<file path="config.mk">
export PLATFORM = ihp-sg13g2
export DESIGN_NAME = hazard_ctrl
export DESIGN_NICKNAME = d
export VERILOG_FILES = /design/src/rtl/hazard_ctrl.sv
export SDC_FILE = /design/constraint.sdc
export NUM_CORES = 1
export LEC_CHECK = 0
export BUFFER_PORTS_ARGS = -buffer_cell sg13g2_buf_2
export CAP_MARGIN = 20
export CORE_ASPECT_RATIO = 1.4
export CORE_MARGIN = 22
export CORE_UTILIZATION = 47
export DETAILED_ROUTE_END_ITERATION = 8
export GPL_ROUTABILITY_DRIVEN = 0
export PLACE_DENSITY = 0.81
export SYNTH_ARGS = -nofsm -noshare
export SYNTH_HDL_FRONTEND = slang
export SYNTH_SLANG_ARGS = --single-unit
</file>
<file path="constraint.sdc">
create_clock -name clk_i -period 1.3 [get_ports clk_i]
set_clock_uncertainty 0.05 [all_clocks]
set_input_delay 0.195 -clock clk_i [delete_from_list [all_inputs] [get_ports clk_i]]
set_output_delay 0.195 -clock clk_i [all_outputs]
set_load 0.05 [all_outputs]
</file>
<file path="src/rtl/hazard_ctrl.sv">
// Pipeline sequencing controller: PC / IF/ID / ID/EX control for load-use,
// taken-branch flush and data-memory miss freeze, plus saturating statistics.
module hazard_ctrl #(
    parameter int CNT_W = 16
) (
    input  logic             clk_i,
    input  logic             rst_i,
    input  logic             start_i,
    input  logic [4:0]       id_rs_i,
    input  logic [4:0]       id_rt_i,
    input  logic [4:0]       ex_rt_i,
    input  logic             ex_memread_i,
    input  logic             id_branch_taken_i,
    input  logic             dmem_miss_i,
    input  logic             dmem_ready_i,
    output logic             pc_write_o,
    output logic             if_id_write_o,
    output logic             if_id_flush_o,
    output logic             id_ex_bubble_o,
    output logic             pipe_freeze_o,
    output logic [1:0]       state_o,
    output logic [CNT_W-1:0] stall_cnt_o,
    output logic [CNT_W-1:0] flush_cnt_o
);

    typedef enum logic [1:0] {
        S_IDLE = 2'd0,
        S_RUN  = 2'd1,
        S_MISS = 2'd2
    } state_t;

    localparam logic [CNT_W-1:0] CNT_ONE = {{(CNT_W-1){1'b0}}, 1'b1};

    state_t           r_state;
    state_t           w_next;
    logic             w_lu;
    logic             w_flush_evt;
    logic             w_stall_evt;
    logic [CNT_W-1:0] r_stall_cnt;
    logic [CNT_W-1:0] r_flush_cnt;

    // r0 is hardwired zero, so a load targeting it can never create a hazard
    always_comb begin
        w_lu = ex_memread_i && (ex_rt_i != 5'd0) &&
               ((ex_rt_i == id_rs_i) || (ex_rt_i == id_rt_i));
    end

    always_ff @(posedge clk_i or negedge rst_i) begin
        if (!rst_i) begin
            r_state <= S_IDLE;
        end else begin
            r_state <= w_next;
        end
    end

    always_comb begin
        w_next         = r_state;
        pc_write_o     = 1'b0;
        if_id_write_o  = 1'b0;
        if_id_flush_o  = 1'b0;
        id_ex_bubble_o = 1'b0;
        pipe_freeze_o  = 1'b0;
        w_flush_evt    = 1'b0;
        case (r_state)
            S_IDLE: begin
                if_id_flush_o  = 1'b1;
                id_ex_bubble_o = 1'b1;
                if (start_i) begin
                    w_next = S_RUN;
                end
            end
            S_RUN: begin
                // a miss swallows any same-cycle LU or branch; both
                // re-evaluate once the memory stage drains
                if (dmem_miss_i) begin
                    pipe_freeze_o = 1'b1;
                    w_next        = S_MISS;
                end else if (w_lu) begin
                    id_ex_bubble_o = 1'b1;
                end else if (id_branch_taken_i) begin
                    pc_write_o    = 1'b1;
                    if_id_write_o = 1'b1;
                    if_id_flush_o = 1'b1;
                    w_flush_evt   = 1'b1;
                end else begin
                    pc_write_o    = 1'b1;
                    if_id_write_o = 1'b1;
                end
            end
            S_MISS: begin
                pipe_freeze_o = 1'b1;
                if (dmem_ready_i) begin
                    w_next = S_RUN;
                end
            end
            default: begin
                w_next = S_IDLE;
            end
        endcase
    end

    always_comb begin
        w_stall_evt = (r_state != S_IDLE) && !pc_write_o;
    end

    always_ff @(posedge clk_i or negedge rst_i) begin
        if (!rst_i) begin
            r_stall_cnt <= '0;
            r_flush_cnt <= '0;
        end else begin
            if (w_stall_evt && !(&r_stall_cnt)) begin
                r_stall_cnt <= r_stall_cnt + CNT_ONE;
            end
            if (w_flush_evt && !(&r_flush_cnt)) begin
                r_flush_cnt <= r_flush_cnt + CNT_ONE;
            end
        end
    end

    assign state_o     = r_state;
    assign stall_cnt_o = r_stall_cnt;
    assign flush_cnt_o = r_flush_cnt;

endmodule

</file>
==> results of run 1 <==
final timing paths:
path	from	endpoint	slack [ns]	cells past startpoint
max	id_rt_i[2]	if_id_flush_o	-0.003	8
min	dmem_ready_i	state_o[1]	0.06	2
max reg2reg	flush_cnt_o[3]	flush_cnt_o[11]	0.03	5
min reg2reg	flush_cnt_o[6]	flush_cnt_o[6]	0.24	1
max in group asynchronous	rst_i	stall_cnt_o[8]	0.74	2
min in group asynchronous	rst_i	flush_cnt_o[5]	0.15	1
registers in the layout, indices dropped and copies added, names as in the netlist:
register and count:
flush_cnt_o 16, stall_cnt_o 16, state_o 2
cell usage in the layout (no fill, tap or decap), types with 2 or more instances in the layout:
cell type,Yosys,final
nor2_1,12,8
nor3_1,9,5
buf_1,1,36
nand3_1,14,14
buf_2,1,57
nand2b_1,5,5
xor2_1,25,25
buf_4,3,10
nor2b_1,2,2
a21oi_1,3,2
nand2_1,12,12
and2_1,7,6
buf_8,1,8
nand4_1,10,10
xnor2_1,12,12
nor2_2,0,4
nor3_2,3,7
dfrbpq_1,34,18
buf_16,0,2
and4_1,5,4
and3_1,4,4
mux2_1,2,2
inv_1,5,10
dfrbpq_2,0,16
o21ai_1,5,5
power breakdown:
part           switching [mW]  internal, mW
Sequential              0.112          1.69
Combinational           0.790         0.543
Clock                   0.245         0.275
per-layer routing:
| layer | up-vias | share of wire, % |
|---|---|---|
| Metal2 | 695 | 59 |
| Metal1 | 884 | - |
| Metal4 | 0 | 1.4 |
| Metal5 | - | 0 |
| Metal3 | 19 | 40 |
cell families (layout without fill, tap and decap cells):
family,count (synthesis),count (layout),share of synthesized area [%]
flops,34,34,50.3
xor+xnor,37,37,16.2
compound gates,10,10,2.96
simple gates,88,88,26.0
buf+inv,11,124,3.34
mux,2,2,1.10
timing repair:
action / in CTS / in global routing
endpoints found under the setup margin: 5 / 30
gates resized for setup: 14 / 16
pin swaps: 9 / 17
setup buffers: 7 / 5
cell type report:
class	count	area, um^2	area share [%]
clock buffer	10	138	3.03
clock inverter	6	32.7	0.718
inverter	5	32.7	0.718
multi-input combinational	137	1590	34.9
sequential	34	1690	37.3
timing repair buffer	103	1070	23.4
per-stage QoR:
| stage | setup TNS (ns) | total power, mW | worst slack, ns | area, um^2 | hold slack (ns) |
|---|---|---|---|---|---|
| final | -0.00262 | 3.65 | -0.00262 | 4550 | 0.0631 |
| after global routing | -0.345 | 3.81 | -0.0765 | 4550 | 0.0374 |
| after CTS | -0.0244 | 3.63 | -0.0244 | 4420 | 0.0541 |
| after detailed placement | -1.62 | 3.00 | -0.105 | 4080 | 0.229 |
| after global placement | -1.01 | 2.97 | -0.0862 | 4080 | 0.220 |
| after floorplan | -0.0183 | 2.60 | -0.0131 | 3360 | 0.227 |
worst register-to-register path: cells and delay by family (launching register included):
family        cells  stage delay, ns
xor+xnor          1            0.12
simple gates      4            0.78
flops             1            0.19
==> impl_metrics.toml, run 1 <==
[clock_tree]
cts_num_sinks = 34
worstSkewPairLatency_ns = 0.23
cts_tree = "done"
clockRootBuffer = "buf_4"
htreeDepth = 3
cts_buffer_depth = 2
cts_made_buffers = 9
postCtsHoldBufs = 0
cts.clk_slew.worst_paths_ns = 0.05

[synth]
yosys.cell_count.top_type = "dfrbpq_1"
yosys.area.top_type = "dfrbpq_1"
ys_ff_latch = 34
synth_top_flop_cell = "dfrbpq_1"
syn_area_mm2 = 0.00331
synth_area_leaders = "dfrbpq_1 (50%), xor2_1 (11%), xnor2_1 (5.3%), nand3_1 (3.8%), nand4_1 (3.3%)"
syn_area_per_cell_um2 = 18.2
seq_area_frac_synth_pct = 50.3
synth_top_area_share_pct = 50.3
ys_warn_count = 1
syn_inst = 182
yosysUniqueCellTypes = 29
synth_nets = 204
synth_common_cells = "dfrbpq_1 (34), xor2_1 (25), nand3_1 (14)"

[sta]
fin_ws_ns = -0.00262
fmax_ghz = 0.768
period_minus_slack_ns = 1.30
slew_violations = 0
hold_viol = 0
max-slew-margin-rel_pct = 88.7
tightestPinTransition_ns = 0.283
min_period_over_period_pct = 100
setup_violations = 1
drv_fanout = 0
rsz0062_at_grt = "yes"

[grt]
metal2_usage_pct = 16.8
grt_use_metal3_pct = 8.93
grt_max_degree = 9
grt_pass1_wl_um = 10600
top_usage_layer = "Metal2"
grt_usage_pct = 6.20
gr-total-overflow = 0
grt_pass1_vias = 1596
grtUsagemetal4_pct = 0
antenna_found_initial = 0

[setup_path]
cp_max_fo = 3
worstPathArrival_ns = 1.06
path_cells = "buf_16 -> xor2_1 -> nor3_2 -> a22oi_1 -> o21ai_1 -> or2_1 -> nand2b_1 -> buf_8"
path_buf_inv = 2
crit_family = "simple AND/OR/NAND/NOR gates"
worst_setup_path_start_kind = "input port"
worstPathRequired_ns = 1.05
crit_type = "input port to primary output"
crit_path_end_kind = "primary output"
cpPeakStageDelay_ns = 0.15
crit_slowest_cell = "o21ai_1"

[floorplanning]
taps = 0
die_h_um = 143
dieArea_mm2 = 0.0165
row_count = 26
io-pin-count = 61
initial_core_util_pct = 47.7
coreArea_mm2 = 0.00693
die_width_um = 115

[worst_hold_path]
hp-class = "input port to flop"

[final_layout]
drive_above_1_share_pct = 37.3
final_nets = 312
fin_util_pct = 65.6
fillers = 368
finalNonFillerCells = 295
syn2layout_area_growth_pct = 37.4
antenna_cells = 0

[route]
drt_pass1_iterations = 4
routed_wl_um = 7140
wl_metal3_um = 2840
drt-metal2-wl_um = 4200
vias = 1598
wl_metal4_um = 98
ant_nets = 0
drcViolationCount = 0
routed_via_density = 5.42
drt_iter0_markers = 74
detail_route.wl_per_cell_um = 24.2

[pwr]
p_per_area_mw_per_mm2 = 803
ir_drop_uv = 11900
total_leakage_power_nw = 177

[placed_design]
port_buffers = 60
dp_hpwl_um = 5640
dp.cells = 270

[status]
violations = "setup timing"
outcome = "complete, but fails checks"

[flow_run]
maxCapViolations = 0
No activity file was read; power rests on OpenSTA's default activity.
==> run 2: changes to the inputs <==
--- a/config.mk
+++ b/config.mk
@@ -9,10 +9,10 @@
 export CAP_MARGIN = 20
 export CORE_ASPECT_RATIO = 1.4
 export CORE_MARGIN = 22
-export CORE_UTILIZATION = 47
+export CORE_UTILIZATION = 50
 export DETAILED_ROUTE_END_ITERATION = 8
-export GPL_ROUTABILITY_DRIVEN = 0
-export PLACE_DENSITY = 0.81
+export PLACE_DENSITY = 0.82
+export RECOVER_POWER = 25
 export SYNTH_ARGS = -nofsm -noshare
 export SYNTH_HDL_FRONTEND = slang
 export SYNTH_SLANG_ARGS = --single-unit
==> constraint.sdc (replaced) <==
create_clock -name clk_i -period 1.2 [get_ports clk_i]
set_clock_uncertainty 0.05 [all_clocks]
set_input_delay 0.18 -clock clk_i [delete_from_list [all_inputs] [get_ports clk_i]]
set_output_delay 0.18 -clock clk_i [all_outputs]
set_load 0.05 [all_outputs]
==> run 2 against run 1 <==
The run still ends with setup timing unresolved. Register-to-register slack worse by 0.09 ns. Sequential cell count stayed put. First-iteration DRC count is 55% higher. Sequential power grew 6%. Combinational power rose by 16%. Worst setup slack worse by 0.13 ns. Global-route usage is 0.49 points higher. Highest routed layer unchanged.
==> impl_metrics.toml, run 2 (synthesis results as in run 1) <==
[status]
outcome = "complete, but fails checks"
violations = "setup timing"

[pwr]
ir_drop_uv = 9220
p_per_area_mw_per_mm2 = 858
total_leakage_power_nw = 145

[placed_design]
port_buffers = 60
dp_hpwl_um = 5730
dp_slack_ns = -0.210
gp_congestion = 0.521

[clock_tree]
clockRootBuffer = "buf_4"
htreeDepth = 3
cts_tree = "done"
cts.clk_slew.worst_paths_ns = 0.04
cts_num_sinks = 34
cts_made_buffers = 9
cts_buffer_depth = 2
worstSkewPairLatency_ns = 0.22

[floorplanning]
initial_core_util_pct = 51.0
die_h_um = 140
dieArea_mm2 = 0.0158
row_count = 25
coreArea_mm2 = 0.00649
die_width_um = 113
taps = 0
io-pin-count = 61

[route]
vias = 1749
drt_iter0_markers = 115
routed_wl_um = 7740
drt_pass1_iterations = 4
ant_nets = 0
routed_via_density = 5.55
detail_route.wl_per_cell_um = 24.6
drcViolationCount = 0

[final_layout]
final_cell_mix = "buf_2 (61), buf_1 (52), xor2_1 (25)"
antenna_cells = 0
final_nets = 332
drive_above_1_share_pct = 38.4
layout.cells.most_common = "buf_2"
syn2layout_area_growth_pct = 42.0

[setup_path]
worstPathRequired_ns = 0.97
path_cells = "buf_2 -> or4_2 -> o21ai_1 -> o21ai_1 -> buf_2 -> buf_2 -> buf_8 -> inv_4 -> buf_8"
crit_path_end_kind = "primary output"
cpPeakStageDelay_ns = 0.25
crit_top_cell = "buf_2"
worstPathArrival_ns = 1.11
crit_slowest_cell = "or4_2"
worst_setup_path_start_kind = "input port"
r2r_slack_ns = -0.06
cp_max_fo = 4
crit_type = "input port to primary output"

[sta]
max-slew-margin-rel_pct = 91.3
fin_ws_ns = -0.136
slew_violations = 0
drv_fanout = 0
hold_viol = 0
rsz0062_at_grt = "yes"
tightestPinTransition_ns = 0.218
period_minus_slack_ns = 1.34
min_period_over_period_pct = 111
fmax_ghz = 0.748
setup_violations = 16
holdWs_ns = 0.0625

[grt]
grt_pass1_vias = 1655
grt_usage_pct = 6.69
grt_max_degree = 9
gr-total-overflow = 0
antenna_found_initial = 0
grt_pass1_wl_um = 11200

[flow_run]
maxCapViolations = 0

[worst_hold_path]
hp-class = "input port to flop"
==> run 2: cell type report <==
cell class / count / area, um^2
inverters: 5 / 32.7
fillers: 304 / 1790
flip-flops and latches: 34 / 1700
clock buffers: 10 / 138
repair buffers: 123 / 1200
multi-input cells: 137 / 1600
clock inverters: 6 / 32.7
==> run 2: path summary, 6_finish.rpt <==
kind | end | from | cells past startpoint
setup / recovery | pc_write_o | ex_rt_i[3] | 9
hold / removal | state_o[1] | dmem_ready_i | 2
setup reg to reg | flush_cnt_o[10] | flush_cnt_o[3] | 8
hold reg to reg | flush_cnt_o[12] | flush_cnt_o[12] | 1
max in group asynchronous | flush_cnt_o[10] | rst_i | 2
min in group asynchronous | stall_cnt_o[12] | rst_i | 1
==> run 2: critical path, delay by kind of cell <==
family	cells	cell delay (ns)
buf+inv	6	0.45
simple gates	1	0.25
compound gates	2	0.22
==> run 2: timing repair <==
action                     in CTS  in global routing
hold buffers                    0                  0
gates resized for setup        17                 17
pin swaps                      12                 23
setup buffers                   4                 14
setup endpoints to repair      18                 28
==> run 2: metrics by stage <==
step / cells / total power, mW / setup TNS (ns) / instance area [um^2] / utilization [%]
after global placement: 281 / 3.19 / -3.64 / 4160 / 64.1
final: 315 / 4.03 / -0.819 / 4700 / 72.4
after detailed placement: 281 / 3.23 / -4.77 / 4160 / 64.1
after floorplan: 182 / 2.83 / -1.33 / 3380 / -
after CTS: 301 / 3.92 / -0.474 / 4500 / 69.4
after global routing: 315 / 4.20 / -2.22 / 4700 / 72.4
==> run 2: where the power goes <==
group,switching [mW],internal [mW]
Sequential,0.0868,1.83
Clock,0.281,0.299
Combinational,0.925,0.612
Total,1.29,2.74
==> run 2: layer usage <==
metal | vias to the layer above | routed length, um | global-route usage (%)
Metal5 | - | 0 | 0
Metal4 | 0 | 313 | 0
Metal3 | 60 | 2820 | 8.78
Metal2 | 770 | 4600 | 19.3
Metal1 | 919 | - | -
==> run 3: changes to the inputs <==
--- a/config.mk
+++ b/config.mk
@@ -5,13 +5,14 @@
 export SDC_FILE = /design/constraint.sdc
 export NUM_CORES = 1
 export LEC_CHECK = 0
+export ABC_AREA = 1
 export BUFFER_PORTS_ARGS = -buffer_cell sg13g2_buf_2
 export CAP_MARGIN = 20
 export CORE_ASPECT_RATIO = 1.4
 export CORE_MARGIN = 22
-export CORE_UTILIZATION = 50
+export CORE_UTILIZATION = 53
 export DETAILED_ROUTE_END_ITERATION = 8
-export PLACE_DENSITY = 0.82
+export PLACE_DENSITY = 0.85
 export RECOVER_POWER = 25
 export SYNTH_ARGS = -nofsm -noshare
 export SYNTH_HDL_FRONTEND = slang
==> run 3 against run 2 <==
The run still ends with setup timing unresolved. Hold slack improved by 0.0089 ns. Final area increased by 19%. Critical path type is now flop to flop. Fmax decreased by 18%. Sequential share of layout area decreased by 6.1 points. Sequential cell count unchanged. Combinational power increased by 21%. Clock-buffer cell count decreased by 1. Cell count increased by 39%. First-iteration DRC count increased by 40%. Total power increased by 6.5%. Synthesized cell count increased by 26%.
==> impl_metrics.toml, run 3 <==
[synth]
yosys.area.top_type = "dfrbpq_1"
syn_inst = 230
yosys.cell_count.top_type = "nand3_1"
synth_nets = 252
synth_area_leaders = "dfrbpq_1 (47%), nand3_1 (10%), xnor2_1 (8.2%), nand2_1 (7.0%), o21ai_1 (4.9%)"
syn_area_mm2 = 0.00355
syn_area_per_cell_um2 = 15.4
ys_warn_count = 1
synth_common_cells = "nand3_1 (39), dfrbpq_1 (34), nand2_1 (34), inv_1 (20), xnor2_1 (20)"
synth_top_flop_cell = "dfrbpq_1"
synth_top_area_share_pct = 47.0
ys_ff_latch = 34
yosysUniqueCellTypes = 22
seq_area_frac_synth_pct = 47.0

[clock_tree]
cts_num_sinks = 34
cts_made_buffers = 9
cts.clk_slew.worst_paths_ns = 0.05
cts_buffer_depth = 2
clockRootBuffer = "buf_4"
htreeDepth = 3
worstSkewPairLatency_ns = 0.23
cts_tree = "done"

[route]
drt_iter0_markers = 161
drcViolationCount = 0
wl_metal4_um = 797
routed_wl_um = 10200
wl_metal3_um = 3150
vias = 2421
detail_route.wl_per_cell_um = 23.2
drt_pass1_iterations = 4
routed_via_density = 5.53
drt-metal2-wl_um = 6220
ant_nets = 0

[setup_path]
crit_path_end_kind = "flop"
cpPeakStageDelay_ns = 0.19
cp_max_fo = 2
crit_family = "buffers and inverters"
crit_top_cell = "buf_1"
reg2regPathDepth = 15
crit_type = "flop to flop"
path_cells = "nand2_2 -> nor2_2 -> nand2_2 -> nor2b_2 -> buf_1 -> buf_1 -> buf_1 -> buf_1 -> buf_1 -> buf_1 -> buf_1 -> buf_1 -> a21oi_2 -> nand2b_1 -> o21ai_1"
path_buf_inv = 8
r2r-start = "flush_cnt_o[1]"
r2r_slack_ns = -0.43
rr_endpoint = "flush_cnt_o[6]"
crit_slowest_cell = "dfrbpq_2"
worst_setup_path_start_kind = "flop"
worstPathRequired_ns = 1.23
worstPathArrival_ns = 1.65

[floorplanning]
taps = 0
coreArea_mm2 = 0.00649
die_h_um = 141
dieArea_mm2 = 0.0159
die_width_um = 113
io-pin-count = 61
initial_core_util_pct = 54.7
row_count = 25

[grt]
grt_pass1_vias = 2305
grt_max_degree = 9
grt_pass1_wl_um = 15400
gr-total-overflow = 0
grt_usage_pct = 9.02
antenna_found_initial = 0

[placed_design]
dp_slack_ns = -0.366
gp_congestion = 0.504
dp_hpwl_um = 6330
port_buffers = 60
dp.cells = 348

[final_layout]
syn2layout_area_growth_pct = 57.8
drive_above_1_share_pct = 31.5
fin_util_pct = 86.3
finalNonFillerCells = 438
final_nets = 456
antenna_cells = 0
fillers = 225
final_cell_mix = "buf_1 (120), buf_2 (66), nand3_1 (39)"
layout.cells.most_common = "buf_1"

[sta]
slew_violations = 0
fin_ws_ns = -0.429
fmax_ghz = 0.614
fin_tns_setup_ns = -11.64
min_period_over_period_pct = 136
drv_fanout = 0
hold_viol = 0
rsz0062_at_grt = "yes"
period_minus_slack_ns = 1.63
setup_violations = 36
max-slew-margin-rel_pct = 91.2
tightestPinTransition_ns = 0.220

[worst_hold_path]
hold_end = "state_o[1]"
hp-start = "dmem_ready_i"
hold_depth = 2
hp-class = "input port to flop"

[pwr]
p_per_area_mw_per_mm2 = 767
total_leakage_power_nw = 105
ir_drop_uv = 12500

[status]
violations = "setup timing"
outcome = "complete, but fails checks"

[flow_run]
maxCapViolations = 0
-- run 3: cell types whose count changed in the layout (fill, tap and decap cells not counted), moves of 6 or more --
cell      change
buf_1        +68
o21ai_1      +14
nand2_2      +20
nand3_1      +25
inv_1        +13
dfrbpq_2     -10
nand4_1       -6
xor2_1       -15
nand2_1       +7
dfrbpq_1     +10
xnor2_1       +8
-- run 3: cell families after synthesis --
family	share of synthesized area (%)
XOR/XNOR	12.3
buffers and inverters	5.63
AND/OR/NAND/NOR	28.5
flip-flops	47.0
AO/OA/AOI/OAI	6.65
-- run 3: repair_timing --
action	in CTS	in global routing
setup endpoints to repair	36	37
setup buffers	81	17
pin swaps	30	26
gates resized for setup	25	24
hold buffers	0	0
-- run 3: worst max-delay path by stage --
stage,end,cells past startpoint,start
after global routing,flush_cnt_o[4],15,flush_cnt_o[0]
after global placement,flush_cnt_o[7],15,flush_cnt_o[1]
after detailed placement,stall_cnt_o[2],11,stall_cnt_o[1]
after CTS,stall_cnt_o[0],12,stall_cnt_o[0]
after floorplan,stall_cnt_o[4],10,stall_cnt_o[1]
final,flush_cnt_o[6],15,flush_cnt_o[1]
-- run 3: layout make-up --
class / count / area (um^2) / share of cell area, %
clock buffers: 9 / 131 / 2.33
clock inverters: 6 / 32.7 / 0.584
flip-flops and latches: 34 / 1680 / 30.0
multi-input cells: 169 / 1790 / 31.9
inverters: 20 / 114 / 2.04
repair buffers: 200 / 1850 / 33.1
-- run 3: power breakdown --
group	total, mW	internal [mW]	switching, mW
registers	1.84	1.78	0.0550
clock network	0.591	0.290	0.301
logic	1.86	0.760	1.10
-- run 3: per-layer routing --
metal / vias up / part of all wire (%) / track usage [%]
Metal1: 1202 / - / -
Metal2: 1108 / 61 / 28.3
Metal3: 111 / 31 / 9.54
Metal4: 0 / 7.8 / 0.729
Metal5: - / 0 / 0
-- run 3: stage by stage --
stage | hold WS (ns) | power (mW) | instance area, um^2
floorplan | 0.211 | 2.86 | 3620
global placement | 0.239 | 3.30 | 4600
detailed placement | 0.246 | 3.34 | 4600
CTS | 0.0570 | 4.20 | 5520
global route | 0.0546 | 4.50 | 5600
finish | 0.0715 | 4.29 | 5600
